File: src/rtl/instr_fetch_unit.sv
// instr_fetch_unit: fetch stage of the SOIN-RV core.
// Issues in-order word reads to instruction memory and buffers the returned
// words in a prefetch FIFO. It presents {PC, instruction} to decode over a
// valid/ready handshake. A redirect flushes the FIFO and discards any responses
// still in flight.
//
// Ports:
//   i_Clk, i_Rst               clock, synchronous active-high reset
//   o_IMemReq/o_IMemAddr       read request and word-aligned address
//   i_IMemGnt                  request accepted this cycle
//   i_IMemRValid/i_IMemRData   in-order read response, at most one per cycle
//   i_Redirect/i_RedirectPc    redirect from branch/jump resolution
//   o_InstrValid/o_Instruction/o_InstrPc/i_InstrReady   decode handshake
//   o_FetchFault               misaligned redirect fault
//
// Optional feature: define FETCH_MISALIGN_CHECK_EN to enable the FAULT state.
// In that build a misaligned redirect target raises o_FetchFault and stops
// fetching. Without the macro, the low two bits of the redirect target are
// ignored and o_FetchFault is tied 0.
module instr_fetch_unit #(
  parameter int unsigned FIFO_DEPTH = 2,
  parameter logic [31:0] RESET_PC   = 32'h0000_0000
) (
  input  logic        i_Clk,
  input  logic        i_Rst,
  output logic        o_IMemReq,
  output logic [31:0] o_IMemAddr,
  input  logic        i_IMemGnt,
  input  logic        i_IMemRValid,
  input  logic [31:0] i_IMemRData,
  input  logic        i_Redirect,
  input  logic [31:0] i_RedirectPc,
  output logic        o_InstrValid,
  output logic [31:0] o_Instruction,
  output logic [31:0] o_InstrPc,
  input  logic        i_InstrReady,
  output logic        o_FetchFault
);

  localparam int unsigned AW = (FIFO_DEPTH > 1) ? $clog2(FIFO_DEPTH) : 1;
  localparam int unsigned CW = $clog2(FIFO_DEPTH + 1);
  localparam int unsigned SW = CW + 1;

  localparam logic [0:0] ST_FETCH = 1'b0;
`ifdef FETCH_MISALIGN_CHECK_EN
  localparam logic [0:0] ST_FAULT = 1'b1;
`endif

  logic [0:0]    state, state_n;
  logic [31:0]   fetch_pc, fetch_pc_n;
  logic [31:0]   resp_pc, resp_pc_n;
  logic [CW-1:0] outst, outst_n;
  logic [CW-1:0] drop_cnt, drop_n;
  logic [CW-1:0] count, count_n;
  logic [AW-1:0] rd_ptr, rd_ptr_n;
  logic [AW-1:0] wr_ptr, wr_ptr_n;
  logic          req_q, req_n;
  logic          valid_q, valid_n;
  logic [63:0]   mem [FIFO_DEPTH];
  logic [63:0]   head;
  logic          gnt_acc, rv_acc, push, pop;
  logic [31:0]   tgt;
`ifdef FETCH_MISALIGN_CHECK_EN
  logic          misalign;
  logic          fault_q, fault_n;
`endif

  // Next-state logic: redirect wins over all normal fetch/response/pop updates.
  always_comb begin
    state_n    = state;
    fetch_pc_n = fetch_pc;
    resp_pc_n  = resp_pc;
    drop_n     = drop_cnt;
    count_n    = count;
    rd_ptr_n   = rd_ptr;
    wr_ptr_n   = wr_ptr;
    push       = 1'b0;
    gnt_acc    = req_q & i_IMemGnt;
    // A response with nothing outstanding is a protocol error and is ignored.
    rv_acc     = i_IMemRValid & (outst != '0);
    pop        = valid_q & i_InstrReady;
    outst_n    = outst + CW'(gnt_acc) - CW'(rv_acc);
`ifdef FETCH_MISALIGN_CHECK_EN
    tgt      = i_RedirectPc;
    misalign = (tgt[1:0] != 2'b00);
`else
    tgt      = i_RedirectPc & 32'hFFFF_FFFC;
`endif

    if (i_Redirect) begin
      // Every response still owed after this cycle belongs to the old path.
      count_n    = '0;
      rd_ptr_n   = '0;
      wr_ptr_n   = '0;
      fetch_pc_n = tgt;
      resp_pc_n  = tgt;
      drop_n     = outst_n;
`ifdef FETCH_MISALIGN_CHECK_EN
      state_n    = misalign ? ST_FAULT : ST_FETCH;
`endif
    end else begin
      if (gnt_acc) fetch_pc_n = fetch_pc + 32'd4;
      if (rv_acc) begin
        if (drop_cnt != '0) begin
          drop_n = drop_cnt - CW'(1);
        end else begin
          push      = 1'b1;
          resp_pc_n = resp_pc + 32'd4;
        end
      end
      if (push) wr_ptr_n = wr_ptr + AW'(1);
      if (pop)  rd_ptr_n = rd_ptr + AW'(1);
      count_n = count + CW'(push) - CW'(pop);
    end

    // Credit rule: buffered words plus owed responses never exceed the FIFO.
    req_n   = (state_n == ST_FETCH) &&
              ((SW'(count_n) + SW'(outst_n)) < SW'(FIFO_DEPTH));
    valid_n = (count_n != '0);
`ifdef FETCH_MISALIGN_CHECK_EN
    fault_n = (state_n == ST_FAULT);
`endif
  end

  // State and FIFO storage registers.
  always_ff @(posedge i_Clk) begin
    if (i_Rst) begin
      state    <= ST_FETCH;
      fetch_pc <= RESET_PC;
      resp_pc  <= RESET_PC;
      outst    <= '0;
      drop_cnt <= '0;
      count    <= '0;
      rd_ptr   <= '0;
      wr_ptr   <= '0;
      req_q    <= 1'b0;
      valid_q  <= 1'b0;
      for (int i = 0; i < int'(FIFO_DEPTH); i++) mem[i] <= '0;
`ifdef FETCH_MISALIGN_CHECK_EN
      fault_q  <= 1'b0;
`endif
    end else begin
      state    <= state_n;
      fetch_pc <= fetch_pc_n;
      resp_pc  <= resp_pc_n;
      outst    <= outst_n;
      drop_cnt <= drop_n;
      count    <= count_n;
      rd_ptr   <= rd_ptr_n;
      wr_ptr   <= wr_ptr_n;
      req_q    <= req_n;
      valid_q  <= valid_n;
      if (push) mem[wr_ptr] <= {resp_pc, i_IMemRData};
`ifdef FETCH_MISALIGN_CHECK_EN
      fault_q  <= fault_n;
`endif
    end
  end

  assign head          = mem[rd_ptr];
  assign o_IMemReq     = req_q;
  assign o_IMemAddr    = fetch_pc;
  assign o_InstrValid  = valid_q;
  assign o_InstrPc     = head[63:32];
  assign o_Instruction = head[31:0];
`ifdef FETCH_MISALIGN_CHECK_EN
  assign o_FetchFault  = fault_q;
`else
  assign o_FetchFault  = 1'b0;
`endif

endmodule

File: config.mk
export PLATFORM = asap7
export DESIGN_NAME = instr_fetch_unit
export DESIGN_NICKNAME = d
export VERILOG_FILES = /design/src/rtl/instr_fetch_unit.sv
export SDC_FILE = /design/constraint.sdc
export NUM_CORES = 1
export LEC_CHECK = 0
export BUFFER_PORTS_ARGS = -buffer_cell BUFx2_ASAP7_75t_R
export CAP_MARGIN = 40
export CORE_MARGIN = 1
export CORE_UTILIZATION = 45
export CORNER = BC
export DETAILED_ROUTE_END_ITERATION = 6
export GPL_ROUTABILITY_DRIVEN = 0
export PLACE_DENSITY = 0.78
export SKIP_CTS_REPAIR_TIMING = 1
export SLEW_MARGIN = 20
export SYNTH_ARGS = -nofsm -noshare
export SYNTH_HDL_FRONTEND = slang
export SYNTH_SLANG_ARGS = --single-unit
File: constraint.sdc
# times in ps, capacitances in fF
create_clock -name i_Clk -period 321 [get_ports i_Clk]
set_input_delay 48.15 -clock i_Clk [delete_from_list [all_inputs] [get_ports i_Clk]]
set_output_delay 48.15 -clock i_Clk [all_outputs]
set_load 2 [all_outputs]
==> impl_results.md, run 1 <==
* Multi-input combinational cell area at 74.8 um2
* Synthesized instance count at 1127
* Switching power at 700 uW
* Hold EP: o_IMemAddr[14]
* Register area share after synthesis at 39.5%
* Root Buffer: BUFx4
* Port Buffers at 161
* I/O pin count at 169
* Most frequent cells in the layout: 195 x BUFx2, 194 x DFFHQNx1, 167 x OA21x2, 110 x OAI21x1, 105 x INVx1
* Layout Skew at 4.44 ps
* Final hold viol count at 0
* Tcrit/Tclk final at 91.2%
* NumNets Final at 1331
* Cell family with most CP delay: flip-flops
* Routed wire length at 2.89 mm
* Grt ovf at 0
* Switching part of the total at 29.0%
* Gate power share at 20.9%
* Post-synthesis cell area at 144 um2
* Reg2reg path depth at 7
* Clk slew on worst S/H paths at 14 ps
* Crit. End Element: output port
* Dpl cells at 1336
* CTS Sinks at 195
* CTS max path bufs at 2
* Worst-path cell chain: BUFx6f -> NAND2x1 -> OA21x2 -> BUFx2
* Initial Util at 46.1%
* Flop-to-flop setup slack at 56 ps
* RSZ-0062 raised after global routing: false
* 1st-iter DRT viols at 256
* Clock power share at 33.8%
* Int Power at 1.72 mW
* Flop pwr share at 45.3%
* Max Slew Vio Count at 0
* Tightest Hold Check Type: in -> reg
* Antenna cell count at 0
* CORE AREA at 313 um2
* Tmin final at 293 ps
* Yosys warning count at 1
* Fin worst setup slack at 28.2 ps
* Netlist cell types at 29
* Slew @ Worst Pin at 132 ps
* Mapped Avg Cell Area at 0.128 um2
* Die Wd at 19.9 um
* Status: finished clean
* WP data required at 273 ps
* First-pass GRT wire length at 4.51 mm
* Die height at 19.9 um
* Share of cells above drive strength 1 at 38.6%
* Worst hold path depth at 3
* Num CTS Buffers at 17
* Antenna Nets Post-Route at 0
* Maxcap violations at 0
* Slowest-stage cell, CP: DFFHQNx3
* H-tree levels at 4
* Fmax at 3420 MHz
* Largest net degree at the start of global routing at 108
* Clock Latency Late Sink at 64 ps
* Routed WL per cell at 2.06 um
* Routed vias at 10.1k
* Non-filler cells in the finished layout at 1404
* Crit path largest cell delay at 81 ps
* Post-synthesis register bit count at 195
* Vias per inst at 7.21
* Register area at 56.9 um2
* Hpwl dp at 1.97 mm
* Crit Path Max Fanout at 32
* Setup TNS at 0 ps
* Worst VDD drop at 5.48 mV
* Worst slack at placement at 58.8 ps
* Fillers at 1594
* Commonest non-fill, non-tap cell in the layout: BUFx2
* CTS tree: done
* Reg2Reg Launch Point: resp_pc[2]
* Worst slew margin at 58.8%
* Setup CP Type: reg -> out
* PwrDens at 14700 nW/um2
* Final setup violation count at 0
* Residual DRC at 0
* Std-Cell Rows at 65
* Leakage Power at 108 nW
* Reg2Reg Capture Point: resp_pc[30]
* Crit path DAT at 245 ps
* Area Overhead vs Synth at 13.7%
* Total global-route track usage at 8.77%
* Area of the die at 396 um2
* Number of global-route vias before repair at 9069
* Hold path startpoint: i_RedirectPc[14]
* Util after Layout at 52.4%
* Startpoint Class: flop
* DRT Pass-1 Iters at 4
* Crit path buf inv count at 2
[final cells by class]
class                      instances  area share [%]
timing repair buffer             217            10.3
clock buffer                      22            2.82
inverter                         105            2.80
sequential                       195            34.7
tap                              130            2.31
clock inverter                    10            1.22
multi-input combinational        720            45.6
tie                                5           0.133
[worst reg2reg max path, stage by stage, from the launching register on]
cell and delay, ps:
DFFHQNx1 60, OR5x1 53, OR4x1 36, BUFx3 23, OR5x1 33, XNOR2x2 20
OA21x2 19, NOR2x2 7
[kinds of logic after synthesis]
group / share of synthesized area, %
AOI/OAI and AO/OA: 26.1
and+or+nand+nor: 20.4
buffers and inverters: 8.68
DFF: 39.5
xor gates and xnor gates: 5.34
other: 0.0303
[metal layers]
metal / global-route usage (%) / routed length, um / share of wire [%]
M5: 1.58 / 63 / 2.2
M3: 16.4 / 1320 / 46
M6: 0 / 0 / 0
M7: 0 / 0 / 0
M2: 21.8 / 1160 / 40
M4: 3.09 / 337 / 12
[sequential cells by signal, summed over array words and instances, names as in the netlist, named ones only]
signal,count
count,2
drop_cnt,2
mem,124
o_IMemAddr,30
o_IMemReq,1
o_InstrValid,1
outst,2
rd_ptr,1
resp_pc,30
wr_ptr,1
[worst max path at each step]
stage / from / endpoint / slack (ps) / cells after the start
final: flop / o_InstrPc[10] / 28 / 4
after global routing: flop / o_Instruction[7] / 22 / 4
after CTS: flop / o_Instruction[4] / 32 / 4
after detailed placement: i_Redirect / resp_pc[29] / 59 / 6
after global placement: i_Redirect / resp_pc[29] / 59 / 6
after floorplan: resp_pc[4] / resp_pc[30] / 82 / 8
[cell usage after synthesis]
cell type,n,area [um2]
NOR3x1,4,0.642
NAND3x1,1,0.160
OR2x2,8,0.700
OA21x2,167,17.0
XOR2x2,7,1.12
XNOR2x2,41,6.58
AOI211x1,4,0.700
OAI21x1,110,12.8
AND2x2,13,1.14
NAND2x1,100,8.75
DFFHQNx1,195,56.9
OR4x1,33,3.37
OR3x1,96,8.40
BUFx6f,1,0.146
AND3x1,10,0.875
AO32x1,11,1.28
BUFx3,5,0.437
AND4x1,3,0.306
BUFx4f,1,0.117
BUFx2,99,7.22
OA211x2,3,0.350
OR5x1,11,1.28
OAI22x1,6,0.875
AOI21x1,7,0.816
AO21x1,43,3.76
NOR2x2,1,0.146
TIELOx1,1,0.0437
NOR2x1,41,3.59
INVx1,105,4.59
[power by group through the flow]
stage / Sequential (mW) / Combinational [mW] / Clock, mW
2_1_floorplan: 1.09 / 0.428 / 0
3_3_place_gp: 1.12 / 0.491 / 0
3_5_place_dp: 1.13 / 0.494 / 0
4_1_cts: 1.10 / 0.496 / 0.824
5_1_grt: 1.10 / 0.528 / 0.849
6_report: 1.09 / 0.504 / 0.817
[per-stage QoR]
stage | hold WS (ps) | power [mW] | area (um2)
after CTS | -3.11 | 2.42 | 161
final | 2.22 | 2.42 | 164
after global routing | 0.816 | 2.48 | 164
after global placement | 42.6 | 1.62 | 154
after floorplan | 41.0 | 1.52 | 144
after detailed placement | 42.6 | 1.62 | 154
No activity file was read; power rests on OpenSTA's default activity.
==> run 2, diff against run 1 <==
- BUFFER_PORTS_ARGS: -buffer_cell BUFx2_ASAP7_75t_R -> unset
- CORE_MARGIN: 1 -> unset
- CTS_BUF_LIST: unset -> BUFx4_ASAP7_75t_R BUFx8_ASAP7_75t_R
- DONT_BUFFER_PORTS: unset -> 1
- PLACE_DENSITY: 0.78 -> 0.73
==> impl_results.md, run 2 (synthesized netlist as in run 1, its figures left out) <==
* Antenna Nets Post-Route at 0 (unchanged)
* Port Buffers at 0 (-100%)
* Slew @ Worst Pin at 234 ps (+102 ps)
* Grt ovf at 0 (unchanged)
* Die height at 19.9 um (unchanged)
* Tightest Hold Check Type: in -> reg
* Fin worst setup slack at 38.5 ps (+10.3 ps)
* Commonest non-fill, non-tap cell in the layout: DFFHQNx1
* First-pass GRT wire length at 4.22 mm (-6.5%)
* Crit Path Max Fanout at 31 (-3.1%)
* Layout Skew at 5.66 ps (+1.22 ps)
* CTS Sinks at 195 (unchanged)
* Std-Cell Rows at 65 (unchanged)
* Area of the die at 396 um2 (unchanged)
* Die Wd at 19.9 um (unchanged)
* Setup CP Type: reg -> out
* Leakage Power at 101 nW (-5.7%)
* Routed WL per cell at 2.24 um (+8.8%)
* Setup TNS at 0 ps (unchanged)
* Antenna cell count at 0 (unchanged)
* Routed vias at 9953 (-1.7%)
* Multi-input combinational cell area at 74.8 um2 (unchanged)
* I/O pin count at 169 (unchanged)
* Worst slew margin at 27.0% (-32 points)
* Fillers at 1528 (-4.1%)
* CTS tree: done
* Register name with the most flops: mem
* Fmax at 3540 MHz (+3.7%)
* Number of global-route vias before repair at 8089 (-11%)
* Crit path buf inv count at 1 (-1)
* Final hold viol count at 0 (unchanged)
* Worst slack at placement at 58.3 ps (-0.534 ps)
* CTS max path bufs at 2 (unchanged)
* Crit path DAT at 234 ps (-10 ps)
* Worst VDD drop at 5.20 mV (-5.1%)
* Slowest-stage cell, CP: DFFHQNx3
* CORE AREA at 313 um2 (unchanged)
* Total global-route track usage at 8.42% (-0.35 points)
* Residual DRC at 0 (unchanged)
* Crit path largest cell delay at 78 ps (-3 ps)
* Initial Util at 46.1% (unchanged)
* Maxcap violations at 0 (unchanged)
* Clk slew on worst S/H paths at 17 ps (+3 ps)
* 1st-iter DRT viols at 212 (-17%)
* Status: finished clean
* DRT Pass-1 Iters at 4 (unchanged)
* RSZ-0062 raised after global routing: false
* Hpwl dp at 1.90 mm (-3.1%)
* Startpoint Class: flop
* PwrDens at 14200 nW/um2 (-3.6%)
* Max Slew Vio Count at 0 (unchanged)
* Share of cells above drive strength 1 at 34.3% (-4.3 points)
* Num CTS Buffers at 17 (unchanged)
* H-tree levels at 4 (unchanged)
* Most frequent cells in the layout: 194 x DFFHQNx1, 167 x OA21x2, 113 x BUFx2, 110 x OAI21x1, 105 x INVx1
* Largest net degree at the start of global routing at 144 (+33%)
* NumNets Final at 1248 (-6.2%)
* Routed wire length at 2.95 mm (+2.3%)
* WP data required at 273 ps (about the same)
* Cell family with most CP delay: flip-flops
* Final setup violation count at 0 (unchanged)
* Worst-path cell chain: BUFx3 -> NAND2x1 -> OA21x2
* Register area at 56.9 um2 (unchanged)
* Area Overhead vs Synth at 8.38%
* Max reg flops at 124 (unchanged)
* Crit. End Element: output port
* Clock Latency Late Sink at 63 ps (-2 ps)
* Tcrit/Tclk final at 88.0% (-3.2 points)
* Tmin final at 282 ps (-10.3 ps)
* Root Buffer: BUFx4
* Vias per inst at 7.53 (+4.5%)
## run 2: cell types whose count changed in the layout (fill, tap and decap cells not counted), sizes merged
cell / previous run / this run
CKINVDC: 4 / 2
INV: 111 / 116
BUF: 239 / 153
## run 2: final timing paths
| kind | endpoint | slack (ps) | from | depth (start not counted) |
|---|---|---|---|---|
| worst max-delay path | o_InstrPc[31] | 39 | flop | 3 |
| worst min-delay path | o_IMemAddr[13] | 2 | i_RedirectPc[13] | 3 |
| worst max register to register | mem[1][23] | 43 | outst[0] | 6 |
| worst min register to register | mem[0][62] | 41 | resp_pc[30] | 1 |
## run 2: report_power, final
group	total, mW	switching [mW]	internal, mW
clock	0.672	0.376	0.296
combinational	0.455	0.225	0.231
sequential	1.09	0.0787	1.01
## run 2: through the flow
step,util (%),cells,hold slack (ps),power (mW),cell area (um2)
5_1_grt,49.9,1321,-1.82,2.28,156
2_1_floorplan,-,1131,41.0,1.52,144
3_5_place_dp,45.5,1175,42.6,1.53,142
3_3_place_gp,45.5,1175,42.7,1.52,142
4_1_cts,47.2,1207,-12.9,2.17,148
6_report,49.9,1321,1.97,2.22,156
## run 2: layout make-up
class	instances	share of cell area (%)
multi-input cells	720	47.9
flip-flops and latches	195	36.4
repair buffers	134	6.94
inverters	105	2.94
well taps	130	2.43
clock buffers	19	2.08
clock inverters	13	1.18
tie cells	5	0.140
## run 2: worst reg2reg max path, stage delays in order, from the launching register on
cell and delay (ps):
DFFHQNx1 54, AND2x2 24, OR4x1 56, OR3x2 38, BUFx6f 28, OA21x2 59
BUFx2 14
## run 2: routing by layer
metal | global-route usage (%) | vias to the layer above | wire length, um
M7 | 0 | - | 0
M6 | 0 | 0 | 0
M5 | 1.72 | 0 | 60
M4 | 3.60 | 75 | 365
M3 | 15.5 | 603 | 1360
M2 | 20.4 | 5396 | 1170
M1 | - | 3879 | -
==> run 3, diff against run 2 <==
- PLACE_DENSITY: 0.73 -> unset
- clock period: 321 -> 240 ps (I/O delays scaled with it)
==> impl_results.md, run 3 (synthesized netlist as in run 1, its figures left out) <==
* M2 Usage GRT at 21.7% (+1.3 points)
* Max reg flops at 124 (unchanged)
* Maxcap violations at 0 (unchanged)
* Antenna cell count at 0 (unchanged)
* Total global-route track usage at 8.79% (+0.37 points)
* Flop-to-flop setup slack at 10 ps (-33 ps)
* Crit path DAT at 197 ps (-38 ps)
* Reg2Reg Launch Point: o_IMemAddr[12]
* Cell area after layout at 166 um2 (+6.4%)
* Tcrit/Tclk final at 96.9%
* Number of global-route vias before repair at 8542 (+5.6%)
* Routed vias at 10.4k (+4.5%)
* M4 Resource Use GR at 3.28% (-0.32 points)
* Worst slew margin at 50.5% (+24 points)
* CTS tree: done
* Register name with the most flops: mem
* Port Buffers at 0 (unchanged)
* Max Slew Vio Count at 0 (unchanged)
* Hold EP: o_IMemAddr[2]
* Reg2reg path depth at 6 (unchanged)
* WP data required at 204 ps (-69 ps)
* Fmax at 4300 MHz
* Area Overhead vs Synth at 15.3%
* Total power at 2.99 mW (+35%)
* M3 Routed Length at 1.42 mm (+4.9%)
* Placed inst area at 147 um2 (+3.0%)
* Leakage Power at 112 nW (+11%)
* Largest net degree at the start of global routing at 144 (unchanged)
* Tmin final at 233 ps
* Setup CP Type: reg -> out
* Worst VDD drop at 5.03 mV (-3.3%)
* Worst-case hold slack at -13.7 ps (-15.7 ps)
* PwrDens at 18000 nW/um2 (+27%)
* Grt peak-use layer: M2
* Crit Path Max Fanout at 21 (-32%)
* Hold path startpoint: i_Rst
* Setup TNS at 0 ps (unchanged)
* RSZ-0062 raised after global routing: true
* Routed wl M4 at 295 um (-19%)
* Status: complete, but fails checks
* I/O pin count at 169 (unchanged)
* Worst hold path depth at 1 (-2)
* Vias per inst at 7.18 (-4.6%)
* Slew @ Worst Pin at 158 ps (-75.4 ps)
* DRT Pass-1 Iters at 4 (unchanged)
* Non-filler cells in the finished layout at 1447 (+9.5%)
* Startpoint Class: flop
* CTS max path bufs at 2 (unchanged)
* NumNets Final at 1374 (+10%)
* CORE AREA at 313 um2 (unchanged)
* Root Buffer: BUFx4
* Grt ovf at 0 (unchanged)
* Crit. End Element: output port
* Routed WL per cell at 2.16 um (-3.5%)
* Clock Latency Late Sink at 61 ps (-2 ps)
* Std-Cell Rows at 65 (unchanged)
* Num CTS Buffers at 17 (unchanged)
* Failing checks: negative hold slack
* Multi-input combinational cell area at 75.1 um2 (+0.39%)
* Area of the die at 396 um2 (unchanged)
* CTS Sinks at 195 (unchanged)
* 1st-iter DRT viols at 265 (+25%)
* Fillers at 1684 (+10%)
* Global-route track usage on M3 at 15.5% (about the same)
* Commonest non-fill, non-tap cell in the layout: DFFHQNx1
* Die height at 19.9 um (unchanged)
* Antenna Nets Post-Route at 0 (unchanged)
* Initial Util at 46.1% (unchanged)
* Most frequent cells in the layout: 194 x DFFHQNx1, 192 x BUFx2, 167 x OA21x2, 110 x OAI21x1, 105 x INVx1
* Register area at 56.9 um2 (unchanged)
* Final hold viol count at 19 (+19)
* Dpl cells at 1220 (+3.8%)
* Die Wd at 19.9 um (unchanged)
* Tightest Hold Check Type: in -> reg
* Routed wire length at 3.12 mm (+5.7%)
* Clk slew on worst S/H paths at 16 ps (about the same)
* M2 Wirelength at 1.31 mm (+12%)
* Residual DRC at 0 (unchanged)
* First-pass GRT wire length at 4.40 mm (+4.2%)
* Util after Layout at 53.1% (+3.2 points)
* Final setup violation count at 0 (unchanged)
* Layout Skew at 4.67 ps (-0.988 ps)
* H-tree levels at 4 (unchanged)
* Hpwl dp at 1.98 mm (+3.8%)
* Share of cells above drive strength 1 at 41.0% (+6.7 points)
* Reg2Reg Capture Point: o_IMemAddr[20]
[run 3: cell types whose count changed in the layout (fill, tap and decap cells not counted), moves of 2 or more]
| cell | before | now |
|---|---|---|
| BUFx2 | 113 | 192 |
| BUFx3 | 13 | 57 |
| BUFx8 | 18 | 20 |
| CKINVDCx5p33 | 2 | 0 |
| INVx2 | 1 | 3 |
| INVx4 | 0 | 3 |
| INVx6 | 4 | 2 |
| INVx8 | 2 | 0 |
| NAND2x1 | 99 | 94 |
| NAND2x2 | 1 | 6 |
[run 3: metal layers]
| layer | part of all wire [%] | vias to the layer above |
|---|---|---|
| M1 | - | 4131 |
| M2 | 42 | 5670 |
| M3 | 46 | 494 |
| M4 | 9.5 | 101 |
| M5 | 3.0 | 0 |
| M6 | 0 | 0 |
| M7 | 0 | - |
[run 3: power by group]
part	switching (mW)	internal, mW
Sequential	0.0729	1.36
Combinational	0.340	0.359
Clock	0.458	0.405
Total	0.871	2.12
[run 3: per-stage QoR]
stage	setup WS, ps	hold WS (ps)
4_1_cts	-9.87	-26.2
6_report	7.35	-13.7
3_3_place_gp	13.8	41.7
5_1_grt	-1.11	-13.7
2_1_floorplan	1.33	41.0
3_5_place_dp	13.2	41.8
[run 3: area by class of cell]
class	count	share of cell area, %
Tap cell	130	2.28
Multi-Input combinational cell	720	45.2
Tie cell	5	0.132
Timing Repair Buffer	260	12.7
Clock inverter	11	0.570
Clock buffer	21	2.12
Sequential cell	195	34.2
Inverter	105	2.76
[run 3: critical path, cell delays in order, from the launching register on]
cell      delay, ps
DFFHQNx3         60
BUFx3            19
BUFx8            24
NAND2x1          10
OA21x2           20
[run 3: worst max-delay path by stage]
stage	endpoint
final	o_Instruction[0]
after global routing	o_Instruction[16]
after CTS	o_Instruction[7]
after detailed placement	o_IMemAddr[24]
after global placement	o_IMemAddr[24]
after floorplan	resp_pc[30]
